<file path="config.mk">
export PLATFORM = asap7
export DESIGN_NAME = lane_hit_judge
export DESIGN_NICKNAME = d
export VERILOG_FILES = /design/src/rtl/lane_hit_judge.sv
export SDC_FILE = /design/constraint.sdc
export NUM_CORES = 1
export LEC_CHECK = 0
export BUFFER_PORTS_ARGS = -buffer_cell BUFx2_ASAP7_75t_R
export CAP_MARGIN = 20
export CORE_UTILIZATION = 30
export CORNER = BC
export DETAILED_ROUTE_END_ITERATION = 12
export HOLD_SLACK_MARGIN = 3.0
export SLEW_MARGIN = 20
export SYNTH_ARGS = -nofsm -noshare
export SYNTH_HDL_FRONTEND = slang
export SYNTH_SLANG_ARGS = --single-unit
</file>
<file path="constraint.sdc">
# times in ps, capacitances in fF
create_clock -name clk -period 330 [get_ports clk]
set_input_delay 66 -clock clk [delete_from_list [all_inputs] [get_ports clk]]
set_output_delay 66 -clock clk [all_outputs]
set_load 0.5 [all_outputs]
</file>
<file path="src/rtl/lane_hit_judge.sv">
// Judges player presses against one falling-note lane: synchronise/debounce the button,
// latch the note row once per frame, and emit hit/perfect/miss pulses plus score and combo.
// Optional build macro: JUDGE_PERFECT_EN enables the perfect sub-window (+2 score).
module lane_hit_judge #(
    parameter logic [9:0]  HIT_Y_LO     = 10'd420,
    parameter logic [9:0]  HIT_Y_HI     = 10'd470,
    parameter logic [9:0]  PERF_Y_LO    = 10'd440,
    parameter logic [9:0]  PERF_Y_HI    = 10'd455,
    parameter int unsigned DEBOUNCE_CYC = 16
) (
    input  logic        clk,
    input  logic        rst_n,
    input  logic        frame_tick,
    input  logic [9:0]  note_y,
    input  logic        note_active,
    input  logic        button,
    output logic        hit_pulse,
    output logic        perfect_pulse,
    output logic        miss_pulse,
    output logic        consume,
    output logic [15:0] score,
    output logic [7:0]  combo
);

    localparam int unsigned CNT_W = $clog2(DEBOUNCE_CYC + 1);
    localparam logic [CNT_W-1:0] DB_LAST = CNT_W'(DEBOUNCE_CYC - 1);
    localparam logic [CNT_W-1:0] DB_ONE  = CNT_W'(1);

    typedef enum logic [1:0] {
        ST_IDLE   = 2'd0,
        ST_ARMED  = 2'd1,
        ST_JUDGED = 2'd2
    } state_e;

    state_e           state_q;
    logic             sync1_q;
    logic             sync2_q;
    logic             stable_q;
    logic             stable_prev_q;
    logic             press_q;
    logic [CNT_W-1:0] db_cnt_q;
    logic [9:0]       y_lat_q;
    logic             hit_pulse_q;
    logic             perfect_pulse_q;
    logic             miss_pulse_q;
    logic             consume_q;
    logic [15:0]      score_q;
    logic [7:0]       combo_q;

    logic             in_win_s;
    logic             above_hi_s;
    logic             perf_win_s;
    logic             respawn_s;
    logic [15:0]      score_d;
    logic [7:0]       combo_d;

    function automatic logic [15:0] sat_add16(input logic [15:0] a, input logic [1:0] b);
        logic [16:0] sum;
        sum = {1'b0, a} + {15'd0, b};
        return sum[16] ? 16'hFFFF : sum[15:0];
    endfunction

    function automatic logic [7:0] sat_inc8(input logic [7:0] a);
        return (a == 8'hFF) ? 8'hFF : (a + 8'd1);
    endfunction

`ifdef JUDGE_PERFECT_EN
    assign perf_win_s = (y_lat_q >= PERF_Y_LO) && (y_lat_q <= PERF_Y_HI);
`else
    // Perfect window compiled out; the bounds stay referenced so both builds elaborate alike.
    assign perf_win_s = 1'b0 && (PERF_Y_LO <= PERF_Y_HI);
`endif

    // Window decode on the latched row and saturated next score/combo for a hit.
    always_comb begin
        in_win_s   = (y_lat_q >= HIT_Y_LO) && (y_lat_q <= HIT_Y_HI);
        above_hi_s = (y_lat_q > HIT_Y_HI);
        respawn_s  = frame_tick && (note_y < y_lat_q);
        if (perf_win_s) begin
            score_d = sat_add16(score_q, 2'd2);
        end else begin
            score_d = sat_add16(score_q, 2'd1);
        end
        combo_d = sat_inc8(combo_q);
    end

    // Button path: two-flop synchroniser, stability counter, registered rising-edge press.
    always_ff @(posedge clk or negedge rst_n) begin
        if (!rst_n) begin
            sync1_q       <= 1'b0;
            sync2_q       <= 1'b0;
            stable_q      <= 1'b0;
            stable_prev_q <= 1'b0;
            press_q       <= 1'b0;
            db_cnt_q      <= '0;
        end else begin
            sync1_q       <= button;
            sync2_q       <= sync1_q;
            stable_prev_q <= stable_q;
            press_q       <= stable_q & ~stable_prev_q;
            if (sync2_q == stable_q) begin
                db_cnt_q <= '0;
            end else if (db_cnt_q == DB_LAST) begin
                stable_q <= sync2_q;
                db_cnt_q <= '0;
            end else begin
                db_cnt_q <= db_cnt_q + DB_ONE;
            end
        end
    end

    // Judge FSM with registered pulses, consume flag and saturating counters.
    always_ff @(posedge clk or negedge rst_n) begin
        if (!rst_n) begin
            state_q         <= ST_IDLE;
            y_lat_q         <= 10'd0;
            hit_pulse_q     <= 1'b0;
            perfect_pulse_q <= 1'b0;
            miss_pulse_q    <= 1'b0;
            consume_q       <= 1'b0;
            score_q         <= 16'd0;
            combo_q         <= 8'd0;
        end else begin
            hit_pulse_q     <= 1'b0;
            perfect_pulse_q <= 1'b0;
            miss_pulse_q    <= 1'b0;
            if (frame_tick) begin
                y_lat_q <= note_y;
            end
            // A row moving upwards means the lane respawned: a fresh note beats everything else.
            if (respawn_s) begin
                state_q   <= ST_IDLE;
                consume_q <= 1'b0;
            end else begin
                case (state_q)
                    ST_IDLE: begin
                        if (note_active && in_win_s) begin
                            state_q <= ST_ARMED;
                        end else begin
                            state_q <= ST_IDLE;
                        end
                    end
                    ST_ARMED: begin
                        // Press is weighed against the pre-tick row, so a press on the exit tick scores.
                        if (press_q && !above_hi_s) begin
                            state_q         <= ST_JUDGED;
                            hit_pulse_q     <= 1'b1;
                            perfect_pulse_q <= perf_win_s;
                            score_q         <= score_d;
                            combo_q         <= combo_d;
                            consume_q       <= 1'b1;
                        end else if (above_hi_s) begin
                            state_q      <= ST_JUDGED;
                            miss_pulse_q <= 1'b1;
                            combo_q      <= 8'd0;
                            consume_q    <= 1'b1;
                        end else if (!note_active) begin
                            state_q <= ST_IDLE;
                        end else begin
                            state_q <= ST_ARMED;
                        end
                    end
                    ST_JUDGED: begin
                        if (!note_active) begin
                            state_q <= ST_IDLE;
                        end else begin
                            state_q <= ST_JUDGED;
                        end
                    end
                    default: begin
                        state_q <= ST_IDLE;
                    end
                endcase
            end
        end
    end

    assign hit_pulse     = hit_pulse_q;
    assign perfect_pulse = perfect_pulse_q;
    assign miss_pulse    = miss_pulse_q;
    assign consume       = consume_q;
    assign score         = score_q;
    assign combo         = combo_q;

endmodule
</file>
==> impl_metrics.toml, run 1 <==
[run_status]
outcome = "finished clean"

[setup_path]
cp-start-kind = "register"
endpoint = "combo[5]$_DFFE_PN0P_"
end_kind = "register"
r2r_start = "y_lat_q[9]$_DFFE_PN0P_"
reg2regPathDepth = 6
path_class = "reg2reg"
timing.reg2reg.setup_slack_ps = 64
cp.required_ps = 360
r2r-end = "combo[5]$_DFFE_PN0P_"
startpoint = "y_lat_q[9]$_DFFE_PN0P_"
path_max_fanout = 23
arrival_ps = 296

[place]
port_buffers = 41
dp_hpwl_um = 551
place.gp.congestion = 0.513

[grt]
grt_overflow = 0
grt_pass1_wl_um = 1220
grt_usage_pct = 5.21
first_global_vias = 2644
grt_max_degree = 50

[logic_synthesis]
synthMostInstantiatedCell = "DFFASRHQNx1"
synth.area.top_cells = "DFFASRHQNx1 (46%), AOI22x1 (6.4%), NOR2x1 (5.4%), INVx1 (4.9%), AO21x1 (4.7%)"
synth_top_area_share_pct = 45.5
synth_top_cell_by_area = "DFFASRHQNx1"
ys_top_cells_by_count = "DFFASRHQNx1 (49), INVx1 (46), NOR2x1 (25)"
ys.flop_type = "DFFASRHQNx1"
ys_async_sr_fraction_pct = 100
yosysWarningCount = 1
yosysUniqueCellTypes = 32
syn_avg_cell_area_um2 = 0.142
ys_seq_area_share_pct = 45.5
ys_ff_latch = 49
synth_area_um2 = 40.8
synthCells = 288

[sta]
setup_viol = 0
period_share_pct = 80.6
finalCriticalPeriod_ps = 266
drv_slew = 0
rsz0062_at_grt = "no"
finalHoldViolations = 0
holdWs_ps = 18.6
slew_headroom_pct = 44.5
fin_skew_ps = 2.98
tns_ps = 0
worstMarginPinSlew_ps = 178
fmax_mhz = 3760

[route]
vias = 2784
routed_via_density = 6.09
antenna_left = 0
wire_per_inst_um = 1.66
drc = 0
wirelength_um = 757
drt_iter0_drc = 106
dr.pass1.iters = 4

[die]
initial_core_util_pct = 31.0
die_area_um2 = 187
io_pins = 43
coreArea_um2 = 132
dieHeight_um = 13.7
row_count = 42
die_w_um = 13.7

[clocking]
cts_root_buf = "BUFx4"
htreeDepth = 2
cts.repair.resized = 0
cts.clk_slew.worst_paths_ps = 19
cts_post_setup_buffers_inserted = 0
cts_tree = "done"
clk_path_buf_depth = 2
cts_num_sinks = 49
numCtsBuffers = 5
clk_latency_ps = 44
ctsHoldBuffers = 0

[pwr]
leakage_nw = 25.4
peakVddDrop_uv = 2530
power.density_nw_per_um2 = 10300

[final_layout]
drive_above_1_share_pct = 24.7
fillers = 697
antenna_cells = 0
area_growth_pct = 17.9
final_nets = 388

[hold_path]
hold_path.class = "in2reg"

[flow_run]
max-cap-violations = 0
-- logic make-up after synthesis --
| family | count (synthesis) | synth area share [%] |
|---|---|---|
| buf+inv | 58 | 7.62 |
| xor+xnor | 8 | 3.18 |
| other cells | 2 | 0.215 |
| simple gates | 103 | 23.5 |
| flops | 49 | 45.5 |
| compound gates | 67 | 19.6 |
| fa+ha+maj | 1 | 0.322 |
-- worst max-delay path: stages, from the launching register on --
cell         delay, ps
DFFASRHQNx1         68
XNOR2x1             26
OR5x1               35
OA31x2              24
AO21x2              40
OR4x1               37
AOI22x1             11
-- how the worst min path moves through the flow --
stage | startpoint | to | slack (ps) | depth (start not counted)
floorplan | sync1_q$_DFF_PN0_ | sync2_q$_DFF_PN0_ | 31 | 1
detailed placement | sync1_q$_DFF_PN0_ | sync2_q$_DFF_PN0_ | 32 | 1
global placement | sync1_q$_DFF_PN0_ | sync2_q$_DFF_PN0_ | 31 | 1
CTS | button | sync1_q$_DFF_PN0_ | 17 | 1
global route | button | sync1_q$_DFF_PN0_ | 16 | 1
finish | button | sync1_q$_DFF_PN0_ | 19 | 1
-- final cells by class --
cell class                 instances  area [um^2]  area share [%]
multi-input combinational        179         19.0            39.6
sequential                        49         18.6            38.6
timing repair buffer              42         3.08            6.40
tap                               84         2.45            5.10
tie                               50         2.19            4.55
inverter                          46         2.01            4.19
clock buffer                       7        0.758            1.58
-- placed cells by master (no fill, tap or decap) --
cell / count
DFFASRHQNx1: 49
TIEHIx1: 49
INVx1: 46
BUFx2: 42
NOR2x1: 25
AO21x1: 22
OR3x1: 20
AOI22x1: 18
OR4x1: 16
OR2x2: 12
OA21x2: 9
AND2x2: 8
AND3x1: 7
AOI21x1: 7
NAND2x1: 6
BUFx4: 5
XOR2x2: 4
OAI21x1: 3
AND4x1: 3
XNOR2x2: 3
OR5x1: 3
AOI211x1: 2
OA31x2: 2
NAND3x1: 2
MAJx2: 1
AO22x1: 1
XNOR2x1: 1
AO21x2: 1
NOR2x2: 1
OA211x2: 1
AO31x2: 1
TIELOx1: 1
BUFx8: 1
BUFx3: 1
-- flip-flops by register name (all words and copies together) (netlist names), 2 cells and up --
| signal | cells |
|---|---|
| state_q | 2 |
| y_lat_q | 10 |
| combo | 8 |
| score | 16 |
| db_cnt_q | 5 |
-- through the flow --
stage | std cells | power, mW | utilization, % | cell area, um^2 | worst slack [ps]
floorplan | 336 | 0.339 | - | 42.9 | 87.1
global placement | 450 | 0.378 | 35.9 | 47.3 | 54.9
detailed placement | 450 | 0.379 | 35.9 | 47.3 | 54.1
CTS | 457 | 0.502 | 36.5 | 48.1 | 63.7
global route | 457 | 0.516 | 36.5 | 48.1 | 57.8
finish | 457 | 0.496 | 36.5 | 48.1 | 64.1
-- report_power, final --
part | switching [mW] | internal [mW] | total [mW] | leakage [nW]
clock | 0.0698 | 0.0540 | 0.124 | 0.576
sequential | 0.0377 | 0.209 | 0.246 | 5.67
combinational | 0.0623 | 0.0634 | 0.126 | 19.2
-- per-layer routing --
layer / wire [um] / vias up / part of all wire [%] / track usage (%)
M7: 0 / - / 0 / 0
M6: 0 / 0 / 0 / 0
M5: 24 / 0 / 3.2 / 1.57
M4: 58 / 26 / 7.7 / 2.57
M3: 379 / 98 / 50 / 10.6
M2: 294 / 1570 / 39 / 10.7
M1: - / 1090 / - / -
Power figures use the tool's default switching activity.
==> inputs of run 2 (changes only) <==
==> constraint.sdc (replaced) <==
# times in ps, capacitances in fF
create_clock -name clk -period 220 [get_ports clk]
set_input_delay 44 -clock clk [delete_from_list [all_inputs] [get_ports clk]]
set_output_delay 44 -clock clk [all_outputs]
set_load 0.5 [all_outputs]
==> run 2 against run 1 <==
Effect of this change: the flow now finishes with violations (negative setup slack); first-iteration DRC count down 57%; total power up 60%; cell count is 11% higher; register-to-register slack lost 65 ps; fmax grew 20%; core utilization rose by 3.6 points; critical path type unchanged; critical endpoint is now score[2]$_DFFE_PN0P_; highest routed layer unchanged.
==> impl_metrics.toml, run 2 (synthesis gave the netlist of run 1 again) <==
[route]
vias = 3020
wirelength_um = 800
drt_iter0_drc = 46
wire_per_inst_um = 1.58
dr.pass1.iters = 4
antenna_left = 0
drc = 0
routed_via_density = 5.97

[sta]
fin_skew_ps = 2.39
fmax_mhz = 4530
setup_viol = 1
setup_ws_ps = -0.918
finalCriticalPeriod_ps = 221
period_share_pct = 100
worstMarginPinSlew_ps = 102
tns_ps = -0.918
rsz0062_at_grt = "yes"
holdWs_ps = 10.0
slew_headroom_pct = 68.1
drv_slew = 0
finalHoldViolations = 0

[setup_path]
end_kind = "register"
path_max_fanout = 7
cp-start-kind = "register"
reg2regPathDepth = 7
arrival_ps = 251
cp.required_ps = 250
path_class = "reg2reg"

[clocking]
cts_num_sinks = 49
cts_root_buf = "BUFx4"
cts.clk_slew.worst_paths_ps = 19
clk_path_buf_depth = 2
clk_latency_ps = 43
htreeDepth = 2
numCtsBuffers = 5
cts_tree = "done"

[die]
initial_core_util_pct = 31.0
dieHeight_um = 13.7
row_count = 42
die_w_um = 13.7
die_area_um2 = 187
coreArea_um2 = 132
io_pins = 43

[pwr]
peakVddDrop_uv = 3200
power.total_mw = 0.792
power.density_nw_per_um2 = 15000
leakage_nw = 30.1

[place]
dp_hpwl_um = 628
place.gp.congestion = 0.515
port_buffers = 41

[flow_run]
max-cap-violations = 0

[final_layout]
layout_common_cells = "DFFASRHQNx1 (49), TIEHIx1 (49), INVx1 (46)"
area_growth_pct = 29.4
drive_above_1_share_pct = 33.9
fillers = 678
antenna_cells = 0
utilization_pct = 40.1
largest_reg_flops = 16
final_nets = 437

[grt]
grt_usage_pct = 5.58
grt_pass1_wl_um = 1350
first_global_vias = 3003
grt_max_degree = 29
grt_overflow = 0

[run_status]
violations = "negative setup slack"
outcome = "finished, violations left"

[hold_path]
holdPathStages = 2
hold_path.class = "in2reg"
## run 2: cell count changes in the layout (fill, tap and decap cells not counted)
cell	previous run	this run
BUFx3	1	42
BUFx6f	0	7
AO21x1	22	21
BUFx2	42	43
OR3x1	20	19
OR3x2	0	1
AO21x2	1	2
## run 2: routing by layer
layer | global-route usage [%] | part of all wire, % | wire (um)
M6 | 0 | 0 | 0
M2 | 11.8 | 38 | 304
M4 | 2.09 | 8.5 | 68
M7 | 0 | 0 | 0
M3 | 11.9 | 51 | 404
M5 | 1.34 | 2.9 | 23
## run 2: path summary, 6_finish.rpt
kind / from / to / slack, ps
max: y_lat_q[5]$_DFFE_PN0P_ / score[2]$_DFFE_PN0P_ / -0.9
min in group asynchronous: rst_n / score[11]$_DFFE_PN0P_ / 13
max in group asynchronous: rst_n / score[2]$_DFFE_PN0P_ / 155
max reg2reg: y_lat_q[5]$_DFFE_PN0P_ / score[2]$_DFFE_PN0P_ / -0.9
min: button / sync1_q$_DFF_PN0_ / 10
min reg2reg: sync1_q$_DFF_PN0_ / sync2_q$_DFF_PN0_ / 31
## run 2: area by class of cell
class / count / area (um^2) / area share, %
repair buffers: 91 / 7.76 / 14.7
clock buffers: 7 / 0.758 / 1.44
flip-flops and latches: 49 / 18.6 / 35.2
tie cells: 50 / 2.19 / 4.14
inverters: 46 / 2.01 / 3.81
well taps: 84 / 2.45 / 4.64
multi-input cells: 179 / 19.0 / 36.1
## run 2: where the power goes
| part | internal (mW) | leakage, nW | switching [mW] |
|---|---|---|---|
| logic | 0.135 | 23.9 | 0.118 |
| clock network | 0.0811 | 0.576 | 0.103 |
| registers | 0.313 | 5.67 | 0.0415 |
| total | 0.529 | 30.1 | 0.263 |
## run 2: critical path: stages, from the launching register on
cell and delay [ps]:
DFFASRHQNx1 50, AND2x2 19, OR5x1 33, OA31x2 20, AO21x2 25, BUFx3 20, OR4x1 28, AOI22x1 11
## run 2: metrics by stage
step	std cells	instance area (um^2)	setup WS [ps]
3_5_place_dp	491	51.3	-10.8
4_1_cts	503	52.5	-1.58
5_1_grt	506	52.8	-4.96
2_1_floorplan	336	42.9	-11.5
6_report	506	52.8	-0.918
3_3_place_gp	491	51.3	-10.5
## run 2: what timing repair did
action | 4_1_cts | 5_1_grt
pin swaps | 5 | 5
setup endpoints to repair | 9 | 16
resized for setup | 1 | 2
hold buffers | 1 | 0
gates cloned | 0 | 1
hold endpoints to repair | 1 | 0
setup buffers | 4 | 2
==> inputs of run 3 (changes only) <==
==> constraint.sdc (replaced) <==
# times in ps, capacitances in fF
create_clock -name clk -period 280 [get_ports clk]
set_input_delay 56 -clock clk [delete_from_list [all_inputs] [get_ports clk]]
set_output_delay 56 -clock clk [all_outputs]
set_load 0.5 [all_outputs]
==> run 3 against run 2 <==
Effect of this change: the flow now finishes without violations; cell area shrank 7.5%; cell count shrank 8.1%; clock power shrank 18%; largest cell class unchanged; clock skew is essentially flat; non-clock buffer count shrank 42; via count shrank 5.8%; routed wire length shrank 6.8%; first-iteration DRC count grew 13%; flip-flop and latch count is the same.
==> impl_metrics.toml, run 3 (synthesis gave the netlist of run 1 again) <==
[run_status]
outcome = "finished clean"

[final_layout]
area_growth_pct = 19.7
utilization_pct = 37.1
drive_above_1_share_pct = 26.2
largest_reg_flops = 16
layout_common_cells = "DFFASRHQNx1 (49), TIEHIx1 (49), INVx1 (46)"
fillers = 675
multi_input_area_um2 = 19.0
antenna_cells = 0
final_nets = 395
regArea_um2 = 18.6

[route]
antenna_left = 0
drt_iter0_drc = 52
routed_via_density = 6.12
drc = 0
dr.pass1.iters = 3
vias = 2844
m2Wirelength_um = 284
wl_m3_um = 377
dr_wl_m4_um = 61
wire_per_inst_um = 1.60
wirelength_um = 746

[die]
initial_core_util_pct = 31.0
die_w_um = 13.7
die_area_um2 = 187
row_count = 42
coreArea_um2 = 132
dieHeight_um = 13.7
io_pins = 43

[pwr]
pwr-share-clk_pct = 25.4
p_sw_mw = 0.204
peakVddDrop_uv = 2710
comb_power_share_pct = 26.3
power_frac_seq_pct = 48.3
power.total_mw = 0.595
netSwitchingFraction_pct = 34.3
intPower_mw = 0.391
power.density_nw_per_um2 = 12200
leakage_nw = 26.1

[hold_path]
hold_path.class = "in2reg"

[sta]
rsz0062_at_grt = "no"
fmax_mhz = 4120
setup_viol = 0
fin_skew_ps = 2.42
tns_ps = 0
finalCriticalPeriod_ps = 243
drv_slew = 0
worstMarginPinSlew_ps = 168
period_share_pct = 86.8
finalHoldViolations = 0
slew_headroom_pct = 47.4

[clocking]
cts_root_buf = "BUFx4"
cts.clk_slew.worst_paths_ps = 20
clk_latency_ps = 43
cts_num_sinks = 49
clk_path_buf_depth = 2
cts.repair.resized = 0
htreeDepth = 2
numCtsBuffers = 5
ctsHoldBuffers = 0
cts_tree = "done"
cts_post_setup_buffers_inserted = 0

[grt]
grt_usage_pct = 5.21
first_global_vias = 2754
grt_max_degree = 50
grt_overflow = 0
grt_pass1_wl_um = 1250

[setup_path]
arrival_ps = 273
path_class = "reg2reg"
cp.required_ps = 310
path_max_fanout = 8
cp-start-kind = "register"
end_kind = "register"

[place]
place.gp.congestion = 0.510
dp_hpwl_um = 558
port_buffers = 41

[flow_run]
max-cap-violations = 0
==> run 3: cell count changes in the layout (fill, tap and decap cells not counted), sizes merged <==
cell  previous run  this run
INV             46        47
BUF             98        56
==> run 3: routing by layer <==
layer | share of wire, % | global-route usage [%]
M2 | 38 | 11.3
M3 | 51 | 10.7
M4 | 8.2 | 1.81
M5 | 3.1 | 1.52
M6 | 0 | 0
M7 | 0 | 0
==> run 3: metrics by stage <==
| stage | hold slack [ps] | setup WS [ps] | instances | instance area, um^2 |
|---|---|---|---|---|
| finish | 8.44 | 37.0 | 465 | 48.8 |
| global route | 6.09 | 32.0 | 465 | 48.8 |
| CTS | 7.61 | 38.0 | 465 | 48.8 |
| detailed placement | 31.7 | 21.1 | 457 | 48.0 |
| global placement | 31.2 | 22.7 | 457 | 48.0 |
| floorplan | 30.8 | 44.9 | 336 | 42.9 |
==> run 3: cell type report <==
class                      count  share of cell area (%)
clock buffer                   7                    1.55
timing repair buffer          49                    7.68
clock inverter                 1                   0.149
sequential                    49                    38.1
tap                           84                    5.02
tie                           50                    4.48
multi-input combinational    179                    38.9
inverter                      46                    4.12
==> run 3: final timing paths <==
path / from / endpoint / slack, ps / cells past startpoint
min in group asynchronous: rst_n / hit_pulse$_DFF_PN0_ / 41 / 1
setup / recovery: y_lat_q[5]$_DFFE_PN0P_ / score[2]$_DFFE_PN0P_ / 37 / 7
setup reg to reg: y_lat_q[5]$_DFFE_PN0P_ / score[2]$_DFFE_PN0P_ / 37 / 7
hold reg to reg: sync1_q$_DFF_PN0_ / sync2_q$_DFF_PN0_ / 31 / 1
hold / removal: button / sync1_q$_DFF_PN0_ / 8 / 1
max in group asynchronous: rst_n / db_cnt_q[3]$_DFF_PN0_ / 205 / 1
==> run 3: power by group through the flow <==
| stage | Combinational (mW) | Clock, mW | Sequential (mW) |
|---|---|---|---|
| after floorplan | 0.111 | 0 | 0.289 |
| after global placement | 0.158 | 0 | 0.294 |
| after detailed placement | 0.158 | 0 | 0.294 |
| after CTS | 0.159 | 0.155 | 0.287 |
| after global routing | 0.166 | 0.161 | 0.290 |
| final | 0.157 | 0.151 | 0.287 |
==> run 3: worst max-delay path, stage by stage, from the launching register on <==
cell         delay [ps]
DFFASRHQNx1          56
AND2x2               23
OR5x1                34
OA31x2               24
AO21x2               28
BUFx3                21
OR4x1                29
AOI22x1              11
